[src/rtl/grey_1000_reader.sv]
// grey_1000_reader
//
// Synchronous reader for a free-running, ripple-clocked 3-digit Johnson decade
// counter. It brings the three 5-bit digit buses into i_clk through a multi-flop
// synchroniser and takes a snapshot when a sample is requested. The snapshot is
// re-compared with the live synchronised value until two consecutive samples
// agree, or until the retry budget runs out. It then decodes the snapshot to BCD
// and binary and reports the result with a one-cycle acknowledge.
//
// Optional feature: define AUTO_SAMPLE_EN to add an internal request generator
// that fires once every P_AUTO_PERIOD cycles and is ORed with i_req.
//
// Ports:
//   i_clk   system clock; every flop uses the rising edge
//   i_rst   synchronous reset, active-low
//   i_100   hundreds digit Johnson code (asynchronous domain)
//   i_010   tens digit Johnson code (asynchronous domain)
//   i_001   units digit Johnson code (asynchronous domain)
//   i_req   sample request, sampled only in IDLE
//   o_busy  high while a capture is in progress (CAP or DEC)
//   o_ack   one-cycle pulse when the result registers are updated
//   o_bcd   {hundreds, tens, units} in BCD
//   o_bin   binary value 0..999
//   o_err   the last capture failed (input unstable or illegal code)

module grey_1000_reader #(
   parameter int unsigned P_SYNC_STAGES = 2,
   parameter int unsigned P_MAX_RETRY   = 3,
   parameter int unsigned P_AUTO_PERIOD = 1000
) (
   input  logic        i_clk,
   input  logic        i_rst,
   input  logic [4:0]  i_100,
   input  logic [4:0]  i_010,
   input  logic [4:0]  i_001,
   input  logic        i_req,
   output logic        o_busy,
   output logic        o_ack,
   output logic [11:0] o_bcd,
   output logic [9:0]  o_bin,
   output logic        o_err
);

   localparam int unsigned RetryW = (P_MAX_RETRY > 1) ? $clog2(P_MAX_RETRY) : 1;
   localparam logic [RetryW-1:0] RetryLast = RetryW'(P_MAX_RETRY - 1);

   typedef enum logic [1:0] {StIdle, StCap, StDec} state_e;

   // Johnson code -> {legal, bcd}.
   function automatic logic [4:0] dec_digit(input logic [4:0] code);
      logic [4:0] res;
      case (code)
         5'b00000: res = {1'b1, 4'd0};
         5'b00001: res = {1'b1, 4'd1};
         5'b00011: res = {1'b1, 4'd2};
         5'b00111: res = {1'b1, 4'd3};
         5'b01111: res = {1'b1, 4'd4};
         5'b11111: res = {1'b1, 4'd5};
         5'b11110: res = {1'b1, 4'd6};
         5'b11100: res = {1'b1, 4'd7};
         5'b11000: res = {1'b1, 4'd8};
         5'b10000: res = {1'b1, 4'd9};
         default:  res = {1'b0, 4'd0};
      endcase
      return res;
   endfunction

   // ------------------------------------------------------------------------
   // Synchroniser: P_SYNC_STAGES flops per bit, always running.
   // ------------------------------------------------------------------------
   logic [14:0] sync_q [P_SYNC_STAGES];
   logic [14:0] sync_d [P_SYNC_STAGES];
   logic [14:0] sync;

   always_comb begin
      sync_d[0] = {i_100, i_010, i_001};
      for (int s = 1; s < int'(P_SYNC_STAGES); s++) begin
         sync_d[s] = sync_q[s-1];
      end
   end

   always_ff @(posedge i_clk) begin
      if (!i_rst) begin
         for (int s = 0; s < int'(P_SYNC_STAGES); s++) begin
            sync_q[s] <= '0;
         end
      end else begin
         for (int s = 0; s < int'(P_SYNC_STAGES); s++) begin
            sync_q[s] <= sync_d[s];
         end
      end
   end

   assign sync = sync_q[P_SYNC_STAGES-1];

   // ------------------------------------------------------------------------
   // Request source
   // ------------------------------------------------------------------------
   logic req;

`ifdef AUTO_SAMPLE_EN
   localparam int unsigned AutoW = (P_AUTO_PERIOD > 1) ? $clog2(P_AUTO_PERIOD) : 1;

   logic [AutoW-1:0] auto_cnt_q, auto_cnt_d;
   logic             auto_pulse;

   always_comb begin
      auto_pulse = (auto_cnt_q == AutoW'(P_AUTO_PERIOD - 1));
      auto_cnt_d = auto_pulse ? '0 : auto_cnt_q + 1'b1;
   end

   always_ff @(posedge i_clk) begin
      if (!i_rst) begin
         auto_cnt_q <= '0;
      end else begin
         auto_cnt_q <= auto_cnt_d;
      end
   end

   // A pulse arriving while busy is simply not seen by the FSM (IDLE-only sampling).
   assign req = i_req | auto_pulse;
`else
   logic [31:0] unused_auto_period;
   assign unused_auto_period = P_AUTO_PERIOD;
   assign req = i_req;
`endif

   // ------------------------------------------------------------------------
   // Snapshot decode (purely combinational from A)
   // ------------------------------------------------------------------------
   logic [14:0] a_q, a_d;
   logic [4:0]  dec_h, dec_t, dec_u;
   logic        a_legal;
   logic [11:0] a_bcd;
   logic [9:0]  h10, t10, u10, a_bin;

   always_comb begin
      dec_h   = dec_digit(a_q[14:10]);
      dec_t   = dec_digit(a_q[9:5]);
      dec_u   = dec_digit(a_q[4:0]);
      a_legal = dec_h[4] & dec_t[4] & dec_u[4];
      a_bcd   = {dec_h[3:0], dec_t[3:0], dec_u[3:0]};
      h10     = {6'd0, dec_h[3:0]};
      t10     = {6'd0, dec_t[3:0]};
      u10     = {6'd0, dec_u[3:0]};
      // 100h = 64h + 32h + 4h, 10t = 8t + 2t; max 999 fits in 10 bits.
      a_bin   = (h10 << 6) + (h10 << 5) + (h10 << 2) + (t10 << 3) + (t10 << 1) + u10;
   end

   // ------------------------------------------------------------------------
   // FSM: state register
   // ------------------------------------------------------------------------
   state_e state_q, state_d;

   always_ff @(posedge i_clk) begin
      if (!i_rst) begin
         state_q <= StIdle;
      end else begin
         state_q <= state_d;
      end
   end

   // ------------------------------------------------------------------------
   // FSM: next state
   // ------------------------------------------------------------------------
   logic [RetryW-1:0] retry_q, retry_d;
   logic              sync_match;

   assign sync_match = (sync == a_q);

   always_comb begin
      state_d = state_q;
      unique case (state_q)
         StIdle: if (req) state_d = StCap;
         StCap:  if (sync_match || (retry_q == RetryLast)) state_d = StDec;
         StDec:  state_d = StIdle;
         default: state_d = StIdle;
      endcase
   end

   // ------------------------------------------------------------------------
   // FSM: outputs and datapath next values
   // ------------------------------------------------------------------------
   logic        unstable_q, unstable_d;
   logic        busy_q, busy_d;
   logic        ack_q, ack_d;
   logic [11:0] bcd_q, bcd_d;
   logic [9:0]  bin_q, bin_d;
   logic        err_q, err_d;

   always_comb begin
      a_d        = a_q;
      retry_d    = retry_q;
      unstable_d = unstable_q;
      bcd_d      = bcd_q;
      bin_d      = bin_q;
      err_d      = err_q;
      ack_d      = 1'b0;
      busy_d     = (state_d != StIdle);
      unique case (state_q)
         StIdle: begin
            if (req) begin
               a_d        = sync;
               retry_d    = '0;
               unstable_d = 1'b0;
            end
         end
         StCap: begin
            if (!sync_match) begin
               if (retry_q == RetryLast) begin
                  unstable_d = 1'b1;
               end else begin
                  a_d     = sync;
                  retry_d = retry_q + 1'b1;
               end
            end
         end
         StDec: begin
            ack_d = 1'b1;
            if (unstable_q || !a_legal) begin
               // Keep the last good result visible; only flag the failure.
               err_d = 1'b1;
            end else begin
               bcd_d = a_bcd;
               bin_d = a_bin;
               err_d = 1'b0;
            end
         end
         default: ;
      endcase
   end

   always_ff @(posedge i_clk) begin
      if (!i_rst) begin
         a_q        <= '0;
         retry_q    <= '0;
         unstable_q <= 1'b0;
         busy_q     <= 1'b0;
         ack_q      <= 1'b0;
         bcd_q      <= '0;
         bin_q      <= '0;
         err_q      <= 1'b0;
      end else begin
         a_q        <= a_d;
         retry_q    <= retry_d;
         unstable_q <= unstable_d;
         busy_q     <= busy_d;
         ack_q      <= ack_d;
         bcd_q      <= bcd_d;
         bin_q      <= bin_d;
         err_q      <= err_d;
      end
   end

   assign o_busy = busy_q;
   assign o_ack  = ack_q;
   assign o_bcd  = bcd_q;
   assign o_bin  = bin_q;
   assign o_err  = err_q;

endmodule

[config.mk]
export PLATFORM = asap7
export DESIGN_NAME = grey_1000_reader
export DESIGN_NICKNAME = d
export VERILOG_FILES = /design/src/rtl/grey_1000_reader.sv
export SDC_FILE = /design/constraint.sdc
export NUM_CORES = 1
export LEC_CHECK = 0
export ABC_AREA = 1
export BUFFER_PORTS_ARGS = -buffer_cell BUFx2_ASAP7_75t_R
export CORE_MARGIN = 1
export CORE_UTILIZATION = 55
export CORNER = BC
export CTS_CLUSTER_SIZE = 28
export DETAILED_ROUTE_END_ITERATION = 7
export PLACE_DENSITY = 0.76
export SYNTH_ARGS = -nofsm -noshare
export SYNTH_HDL_FRONTEND = slang
export SYNTH_SLANG_ARGS = --single-unit
[constraint.sdc]
# times in ps, capacitances in fF
create_clock -name i_clk -period 530 [get_ports i_clk]
set_input_delay 0 -clock i_clk [delete_from_list [all_inputs] [get_ports i_clk]]
set_output_delay 0 -clock i_clk [all_outputs]
set_load 5 [all_outputs]
Word-level counts from Yosys, hierarchy flattened
Memories as Yosys holds them, arrays and structs flattened. A register that Yosys moved wholly into a read port is not among the register bits.
Index checks and enable logic that the tools add are counted.

word-level totals
  output and inout bits = 25
  bits in registers = 45
  ROM bits = 480
  RAM bits = 30
  memories = 4
  logic and storage cells = 68

operators by class
  reductions and logical operators = 9
  add/sub/neg operators = 6
  bitwise gates (word level) = 5
  multiplexer cells = 27
  eq/ne operators = 8

memories
  name              depth  bits a word  read ports  clocked after Yosys merged registers in  wr ports  line  source
  (name not given)  32     5            1           1                                        0         52    case (code)
  (name not given)  32     5            1           1                                        0         52
  (name not given)  32     5            1           1                                        0         52
  sync_q            2      15           2           0                                        2         71    logic [14:0] sync_q [P_SYNC_STAGES];

operator list
  operator                                       number
  2-to-1 mux 15 bit                              5
  2-to-1 mux 5 bit                               6
  case mux 15 bit (2 select lines)               1
  == test 15 bit                                 1
  adder 10 x 4 -> 10 bit                         1
  adder 10 x 5 -> 10 bit                         1
  adder 10 x 6 -> 10 bit                         1
  adder 10 x 7 -> 10 bit                         1
  adder 10 x 9 -> 10 bit                         1
  2-to-1 mux 2 bit                               5
  != test 2 bit, second input constant           4
  case mux 2 bit (2 select lines)                2
  AND reduction 4 bit                            2
  2-to-1 mux 1 bit                               7
  == test 2 bit, second input constant           2
  nonzero test 2 bit                             2
  adder 2 x 1 -> 2 bit, second input constant    1
  bitwise AND 1 bit                              2
  == test 2 x 1 -> 1 bit, second input constant  1
  logical NOT 2 bit                              1
  logical OR 1 bit                               2
  OR 1 bit                                       2
  case mux 1 bit (2 select lines)                1
  AND reduction 2 bit                            1
  2 further kinds                                2

Longest topological paths before layout
Gate-level depths: netlist of the first run.

  depth after elaboration = 6
  gate-level depth with buffers = 15
  mapped depth without buffers = 13

Worst setup path after synthesis of the first run
OpenSTA, ideal clock, no wires.

  path type = register to register
  start = register, netlist name dec_h[1]
  end = register bin_q[9], in the netlist o_bin[9]
  buffers on the path = 0
  clock period less this slack = 306.4 ps
  data arrival time = 291.2 ps
  slack = 223.6 ps
  stages on the path, launching flop included = 12
  required time = 514.7 ps
  library setup time = 15.3 ps
  path through = DFFHQNx1 FAx1 INVx1 FAx1 AND3x1 FAx1 INVx1 AO21x1 NAND2x1 AO22x1 XOR2x2 AOI21x1

between the ends
  longest elaborated chain between the ends = 5

RTL lines
  element                     line  source
  adder 10 x 9 -> 10 bit      147   a_bin = (h10 << 6) + (h10 << 5) + (h10 << 2) + (t10 << 3) + (t10 << 1) + u10;
  adder 10 x 6 -> 10 bit (*)  147
  adder 10 x 7 -> 10 bit (*)  147
  adder 10 x 5 -> 10 bit (*)  147
  adder 10 x 4 -> 10 bit (*)  147
  end signal, assigned        250   bin_q <= bin_d;
  end, declared               188   logic [9:0] bin_q, bin_d;

Every way passes the cells marked *; elsewhere a longest branch is shown, timed or not.
A chain may end at the register's enable or synchronous reset.

Final worst setup path of the first run
  start = register, netlist name dec_h[1]
  end = register bin_q[9], in the netlist o_bin[9]

between the ends
  longest elaborated chain between the ends = 5

RTL lines
  element                     line
  adder 10 x 9 -> 10 bit      147
  adder 10 x 6 -> 10 bit (*)  147
  adder 10 x 7 -> 10 bit (*)  147
  adder 10 x 5 -> 10 bit (*)  147
  adder 10 x 4 -> 10 bit (*)  147

Marks and branches as above.

==> results.md, run 1 <==
* Outcome: complete, no violations
* #FFs+latches synth at about 90
* CTS tree: built
* Clock buffer count from CTS at 9
* Crit. End Element: register
* Crit path largest cell delay at slightly below 60 ps
* Tightest Pin Transition at 141.2 ps
* Share of layout cells above drive strength 1 at roughly two fifths
* Post-layout util at between 60% and 70%
* Warnings, synthesis at 1
* Largest net degree at the start of global routing at 46
* Total Wirelength at a little over 1000 um
* P per Cell Area at ~7200 nW/um^2
* Global-route wire length before repair at around 1800 um
* Most common cell after layout, fill and taps aside: BUFx2
* Setup TNS at 0 ps
* Width of the die at approximately 13 um
* Leakage at 50.25 nW
* DRC at 0
* Synth Net Count at 537
* Avg Cell Area, Syn at 0.1334 um^2
* Register area share after synthesis at between 30% and 40%
* Commonest non-fill, non-tap cells in the layout: BUFx2, DFFHQNx1, INVx1
* CP Data Required Time at 565 ps
* Area post-placement at just over 70 um^2
* Top-Level Pins at 43
* Post_cts resized at 0
* Drt wl/cell at 1.489 um
* Worst setup SP type: register
* Place WS at slightly above 200 ps
* CP max-delay cell: DFFHQNx1
* Port bufs at 42
* Maxcap violations at 0
* HPWL Detailed at roughly 730 um
* ANT cells at 0
* Hold path startpoint: i_001[4]
* # fillers at between 500 and 600
* Max Clk Rate at around 3100 MHz
* RSZ-0062 raised after global routing: false
* Worst Path Max Fanout at 5
* Starting Density at 57.15%
* Min Tclk post-route at approximately 320 ps
* Post-DRT Antenna Nets at 0
* Clock skew at about 3.2 ps
* Crit path kind: register to register
* CP Buf/Inv Count at 2
* Clk Latency, worst-skew pair at around 48 ps
* Via density at 6.053
* Hold Buf Count CTS at 63
* CP dominant cell by count: FAx1
* Count of final hold-check violations at 0
* Synthesized instance count at slightly above 500
* Worst-case clock buffer depth at 2
* Final setup viols at 0
* DRT iter0 DRCs at 49
* DR vias at 4195
* Reg2reg start: dec_h[1]
* Vias in the first global route at between 4000 and 5000
* Mapped Area at between 60 and 70 um^2
* Max_slew headroom at between 50% and 60%
* Period utilization at about 60%
* Gpl congestion at ~0.53
* Critical Path Start: dec_h[1]
* Total power at roughly 0.56 mW
* PnR worst setup slack at 206.2 ps
* Yosys cell types at 31
* Global-route usage over all layers at roughly 7.7%
* Clock Pin Slew Worst Setup and Hold Paths at roughly 19 ps
* P&R area growth vs syn at 14.15%
* Rows at 40
* Hold Path Class: primary input to register
* H-tree levels at 3
* Crit-path cells: FAx1 > INVx1 > FAx1 > AND3x1 > FAx1 > INVx1 > AO21x1 > NAND2x1 > AO22x1 > XOR2x2 > AOI21x1
* Fin. max-slew vios at 0
* CP arrival at 359 ps
* Fin nets at approximately 630
* Drt pass-1 iters at 3
* CTS Root Buffer Type: BUFx4
* Gr ovfl total at 0
* Core Region at approximately 120 um^2
* Peak VDD IR at a little under 0.004 V
* Cell class contributing the biggest share of worst-path delay: adder cells
* Finished Cell Area at a little under 80 um^2
* Post-CTS Setup Repair Bufs at 0
* Clock sink count at 89
* Die height at about 13 um
* Die Area at approximately 170 um^2
-- cells in the mapped netlist --
master	count	area, um^2
NAND3x1	14	2.245
AOI22x1	1	0.1458
INVx4	1	0.08748
DFFHQNx1	89	25.95
NOR2x2	2	0.2916
OR4x1	2	0.2041
OA21x2	29	2.960
NOR2x1	54	4.724
AND3x1	9	0.7873
AO32x1	1	0.1166
AOI21x1	31	3.616
BUFx3	2	0.1750
NAND2x2	6	0.8748
INVx2	1	0.05832
AND2x2	22	1.925
BUFx2	13	0.9477
MAJx2	1	0.1312
AO21x1	23	2.012
NAND2x1	46	4.024
INVx3	1	0.07290
XOR2x2	31	4.972
OAI21x1	24	2.799
INVx1	71	3.106
BUFx6f	3	0.4374
NOR3x1	7	1.123
FAx1	7	1.429
BUFx4f	1	0.1166
XNOR2x2	14	2.245
OA211x2	4	0.4666
AO22x2	1	0.1458
AO22x1	1	0.1312
-- worst paths after layout --
| kind | slack [ps] | cells past startpoint | endpoint |
|---|---|---|---|
| worst max-delay path | 206 | 11 | o_bin[9] |
| worst min-delay path | 10 | 6 | sync_q[0][4] |
| worst max register to register | 206 | 11 | o_bin[9] |
| worst min register to register | 32 | 1 | sync_q[0][25] |
-- cell type report --
| class | instances | area (um^2) | area share, % |
|---|---|---|---|
| multi-input combinational | 330 | 37.37 | 47.92 |
| clock buffer | 12 | 1.137 | 1.458 |
| tap | 80 | 2.333 | 2.991 |
| timing repair buffer | 105 | 7.655 | 9.815 |
| clock inverter | 3 | 0.2187 | 0.2804 |
| sequential | 89 | 25.95 | 33.28 |
| inverter | 74 | 3.324 | 4.262 |
-- stage by stage --
step / hold WS, ps / instances
finish: 9.681 / 693
global route: 7.478 / 693
CTS: 7.285 / 693
detailed placement: 13.81 / 615
global placement: 13.76 / 615
floorplan: 2.153 / 512
-- worst register-to-register path, delay by kind of cell (launching register included) --
family	cells	stage delay, ps
buffers and inverters	2	29
xor gates and xnor gates	1	20
DFF	1	60
adders and majority gates	3	114
and+or+nand+nor	2	41
AOI/OAI and AO/OA	3	49
-- registers in the layout (all words and copies together), names as in the netlist --
name        count
o_bcd          12
dec_t           5
a_q            15
unstable_q      1
o_err           1
o_busy          1
sync_q         30
retry_q         2
dec_h           5
o_ack           1
dec_u           5
state_q         2
o_bin           9
-- kinds of logic after synthesis --
kind of cell / count (synthesis) / synth area share [%]
compound gates: 115 / 18.14
flops: 89 / 37.99
fa+ha+maj: 8 / 2.283
xor+xnor: 45 / 10.56
buf+inv: 93 / 7.320
simple gates: 162 / 23.71
-- where the power goes --
| part | leakage, nW | switching, mW | internal [mW] |
|---|---|---|---|
| Combinational | 34.9 | 0.0800 | 0.0684 |
| Clock | 0.962 | 0.0811 | 0.0508 |
| Sequential | 14.4 | 0.0124 | 0.271 |
| Total | 50.3 | 0.174 | 0.390 |
-- per-layer routing --
layer | vias to the layer above | wire length (um) | track usage (%)
M1 | 1784 | - | -
M2 | 2247 | 402 | 16.10
M3 | 146 | 536 | 16.30
M4 | 18 | 72 | 2.599
M5 | 0 | 21 | 2.516
M6 | 0 | 0 | 0
M7 | - | 0 | 0
(Power assumes the default switching activity.)
==> inputs of run 2 (changes only) <==
==> constraint.sdc (replaced) <==
# times in ps, capacitances in fF
create_clock -name i_clk -period 300 [get_ports i_clk]
set_input_delay 0 -clock i_clk [delete_from_list [all_inputs] [get_ports i_clk]]
set_output_delay 0 -clock i_clk [all_outputs]
set_load 5 [all_outputs]
==> run 2 against run 1 <==
Net effect:
- clock power rose by 140%
- design area rose by 2.6%
- global-route usage rose by 0.20 points
- wire length increased by 3.6%
- sequential share of layout area is 0.81 points lower
- fmax increased by 12%
- die area is the same
- critical path type unchanged
- largest power group unchanged
==> results.md, run 2 (synthesis results as in run 1) <==
* ANT cells at 0
* Clock buffer count from CTS at 9
* Worst setup SP type: register
* Max Clk Rate at 3469 MHz
* CTS Root Buffer Type: BUFx4
* Clock skew at about 2.8 ps
* Cell Count, Final, Fillers Out at approximately 700
* Period utilization at 96.10%
* Largest net degree at the start of global routing at 38
* Fin. max-slew vios at 0
* RSZ-0062 raised after global routing: true
* CP Buf/Inv Count at 2
* Gpl congestion at approximately 0.54
* DR vias at 4242
* Crit. End Element: register
* Starting Density at a little under three fifths
* CP max-delay cell: FAx1
* Commonest non-fill, non-tap cells in the layout: BUFx2, DFFHQNx1, INVx1
* CP arrival at roughly 330 ps
* Hold Path Class: primary input to register
* P per Cell Area at roughly 14000 nW/um^2
* Sw Share at between 20% and 30%
* Clock Power Share at approximately 29%
* Core Region at 119.6 um^2
* Leakage at about 53 nW
* Peak VDD IR at about 0.007 V
* Worst-case clock buffer depth at 2
* Post-layout util at about two thirds
* P_int at between 0.7 and 0.8 mW
* Post-DRT Antenna Nets at 0
* M4 wire length at between 60 and 70 um
* Count of final hold-check violations at 0
* Port bufs at 42
* Clock Pin Slew Worst Setup and Hold Paths at between 15 and 20 ps
* Reg with most FFs: sync_q
* Top-Level Pins at 43
* H-tree levels at 3
* Outcome: complete, no violations
* Rows at 40
* Min Tclk post-route at between 200 and 300 ps
* Seq pwr share at between 40% and 50%
* CP Data Required Time at roughly 340 ps
* Tightest Pin Transition at around 130 ps
* DRT M2 WL at 431 um
* HPWL Detailed at roughly 760 um
* Psw at 0.3120 mW
* Area post-placement at approximately 73 um^2
* Crit-path cells: FAx1 > INVx1 > FAx1 > AND3x2 > FAx1 > INVx1 > AO21x1 > NAND2x1 > AO22x2 > XOR2x2 > AOI21x1
* Crit path kind: register to register
* Largest register FFs at 30
* DRC at 0
* Vias in the first global route at approximately 4200
* Place WS at ~7.3 ps
* Drt pass-1 iters at 3
* Crit path largest cell delay at between 40 and 50 ps
* Clk Latency, worst-skew pair at 48 ps
* Clock sink count at 89
* DRT iter0 DRCs at 30
* CP dominant cell by count: FAx1
* P&R area growth vs syn at 17.07%
* # placed instances at ~630
* Drt wl/cell at roughly 1.5 um
* Total Wirelength at around 1100 um
* Share of layout cells above drive strength 1 at between 30% and 40%
* Width of the die at 13.15 um
* Global-route wire length before repair at 1824 um
* Via density at ~6
* Finished Cell Area at approximately 80 um^2
* Maxcap violations at 0
* Final setup viols at 0
* Fin nets at 649
* Max_slew headroom at 60.53%
* Cell class contributing the biggest share of worst-path delay: adder cells
* Most common cell after layout, fill and taps aside: BUFx2
* Worst Path Max Fanout at 3
* Die height at 13.15 um
* Global-route usage over all layers at between 7 and 8%
* PnR worst setup slack at around 12 ps
* CTS tree: built
* Total power at around 1.1 mW
* Die Area at 172.8 um^2
* Gr ovfl total at 0
* M3 routed WL at 555 um
* Comb power frac at 25.3%
-- run 2: worst paths after layout --
check,startpoint,endpoint,slack [ps],depth (start not counted)
setup / recovery,dec_t[2],o_bin[9],12,11
hold reg to reg,sync_q[0][4],sync_q[0][19],31,1
setup reg to reg,dec_t[2],o_bin[9],12,11
hold / removal,i_rst,state_q[1],6,3
-- run 2: final cells by class --
cell class,count,area [um^2]
Clock buffer,15,2.012
Tap cell,80,2.333
Sequential cell,89,25.97
Inverter,74,3.324
Timing Repair Buffer,120,8.952
Multi-Input combinational cell,330,37.40
Fill cell,585,39.57
-- run 2: tightest hold or removal path: cells and delay by family --
family | cells | cell delay (ps)
buffers and inverters | 2 | 40
AND/OR/NAND/NOR | 1 | 20
-- run 2: metrics by stage --
step	hold WS (ps)	TNS [ps]
floorplan	2.153	0
global placement	13.74	0
detailed placement	13.88	0
CTS	2.971	0
global route	5.425	-1.184
finish	6.080	0
-- run 2: repair_timing --
item,in CTS,in global routing
setup buffers,0,2
endpoints found under the hold margin,19,0
gates resized for setup,0,1
hold buffers,64,0
setup endpoints to repair,0,1
-- run 2: power by group through the flow --
| stage | clock network, mW | logic, mW | registers (mW) |
|---|---|---|---|
| after floorplan | 0 | 0.230 | 0.515 |
| after global placement | 0 | 0.253 | 0.515 |
| after detailed placement | 0 | 0.255 | 0.515 |
| after CTS | 0.316 | 0.274 | 0.499 |
| after global routing | 0.330 | 0.286 | 0.500 |
| final | 0.312 | 0.274 | 0.498 |
-- run 2: metal layers --
layer | track usage [%] | share of wire (%)
M2 | 16.47 | 40
M3 | 17.06 | 52
M4 | 2.350 | 5.8
M5 | 2.516 | 2.0
M6 | 0 | 0
M7 | 0 | 0
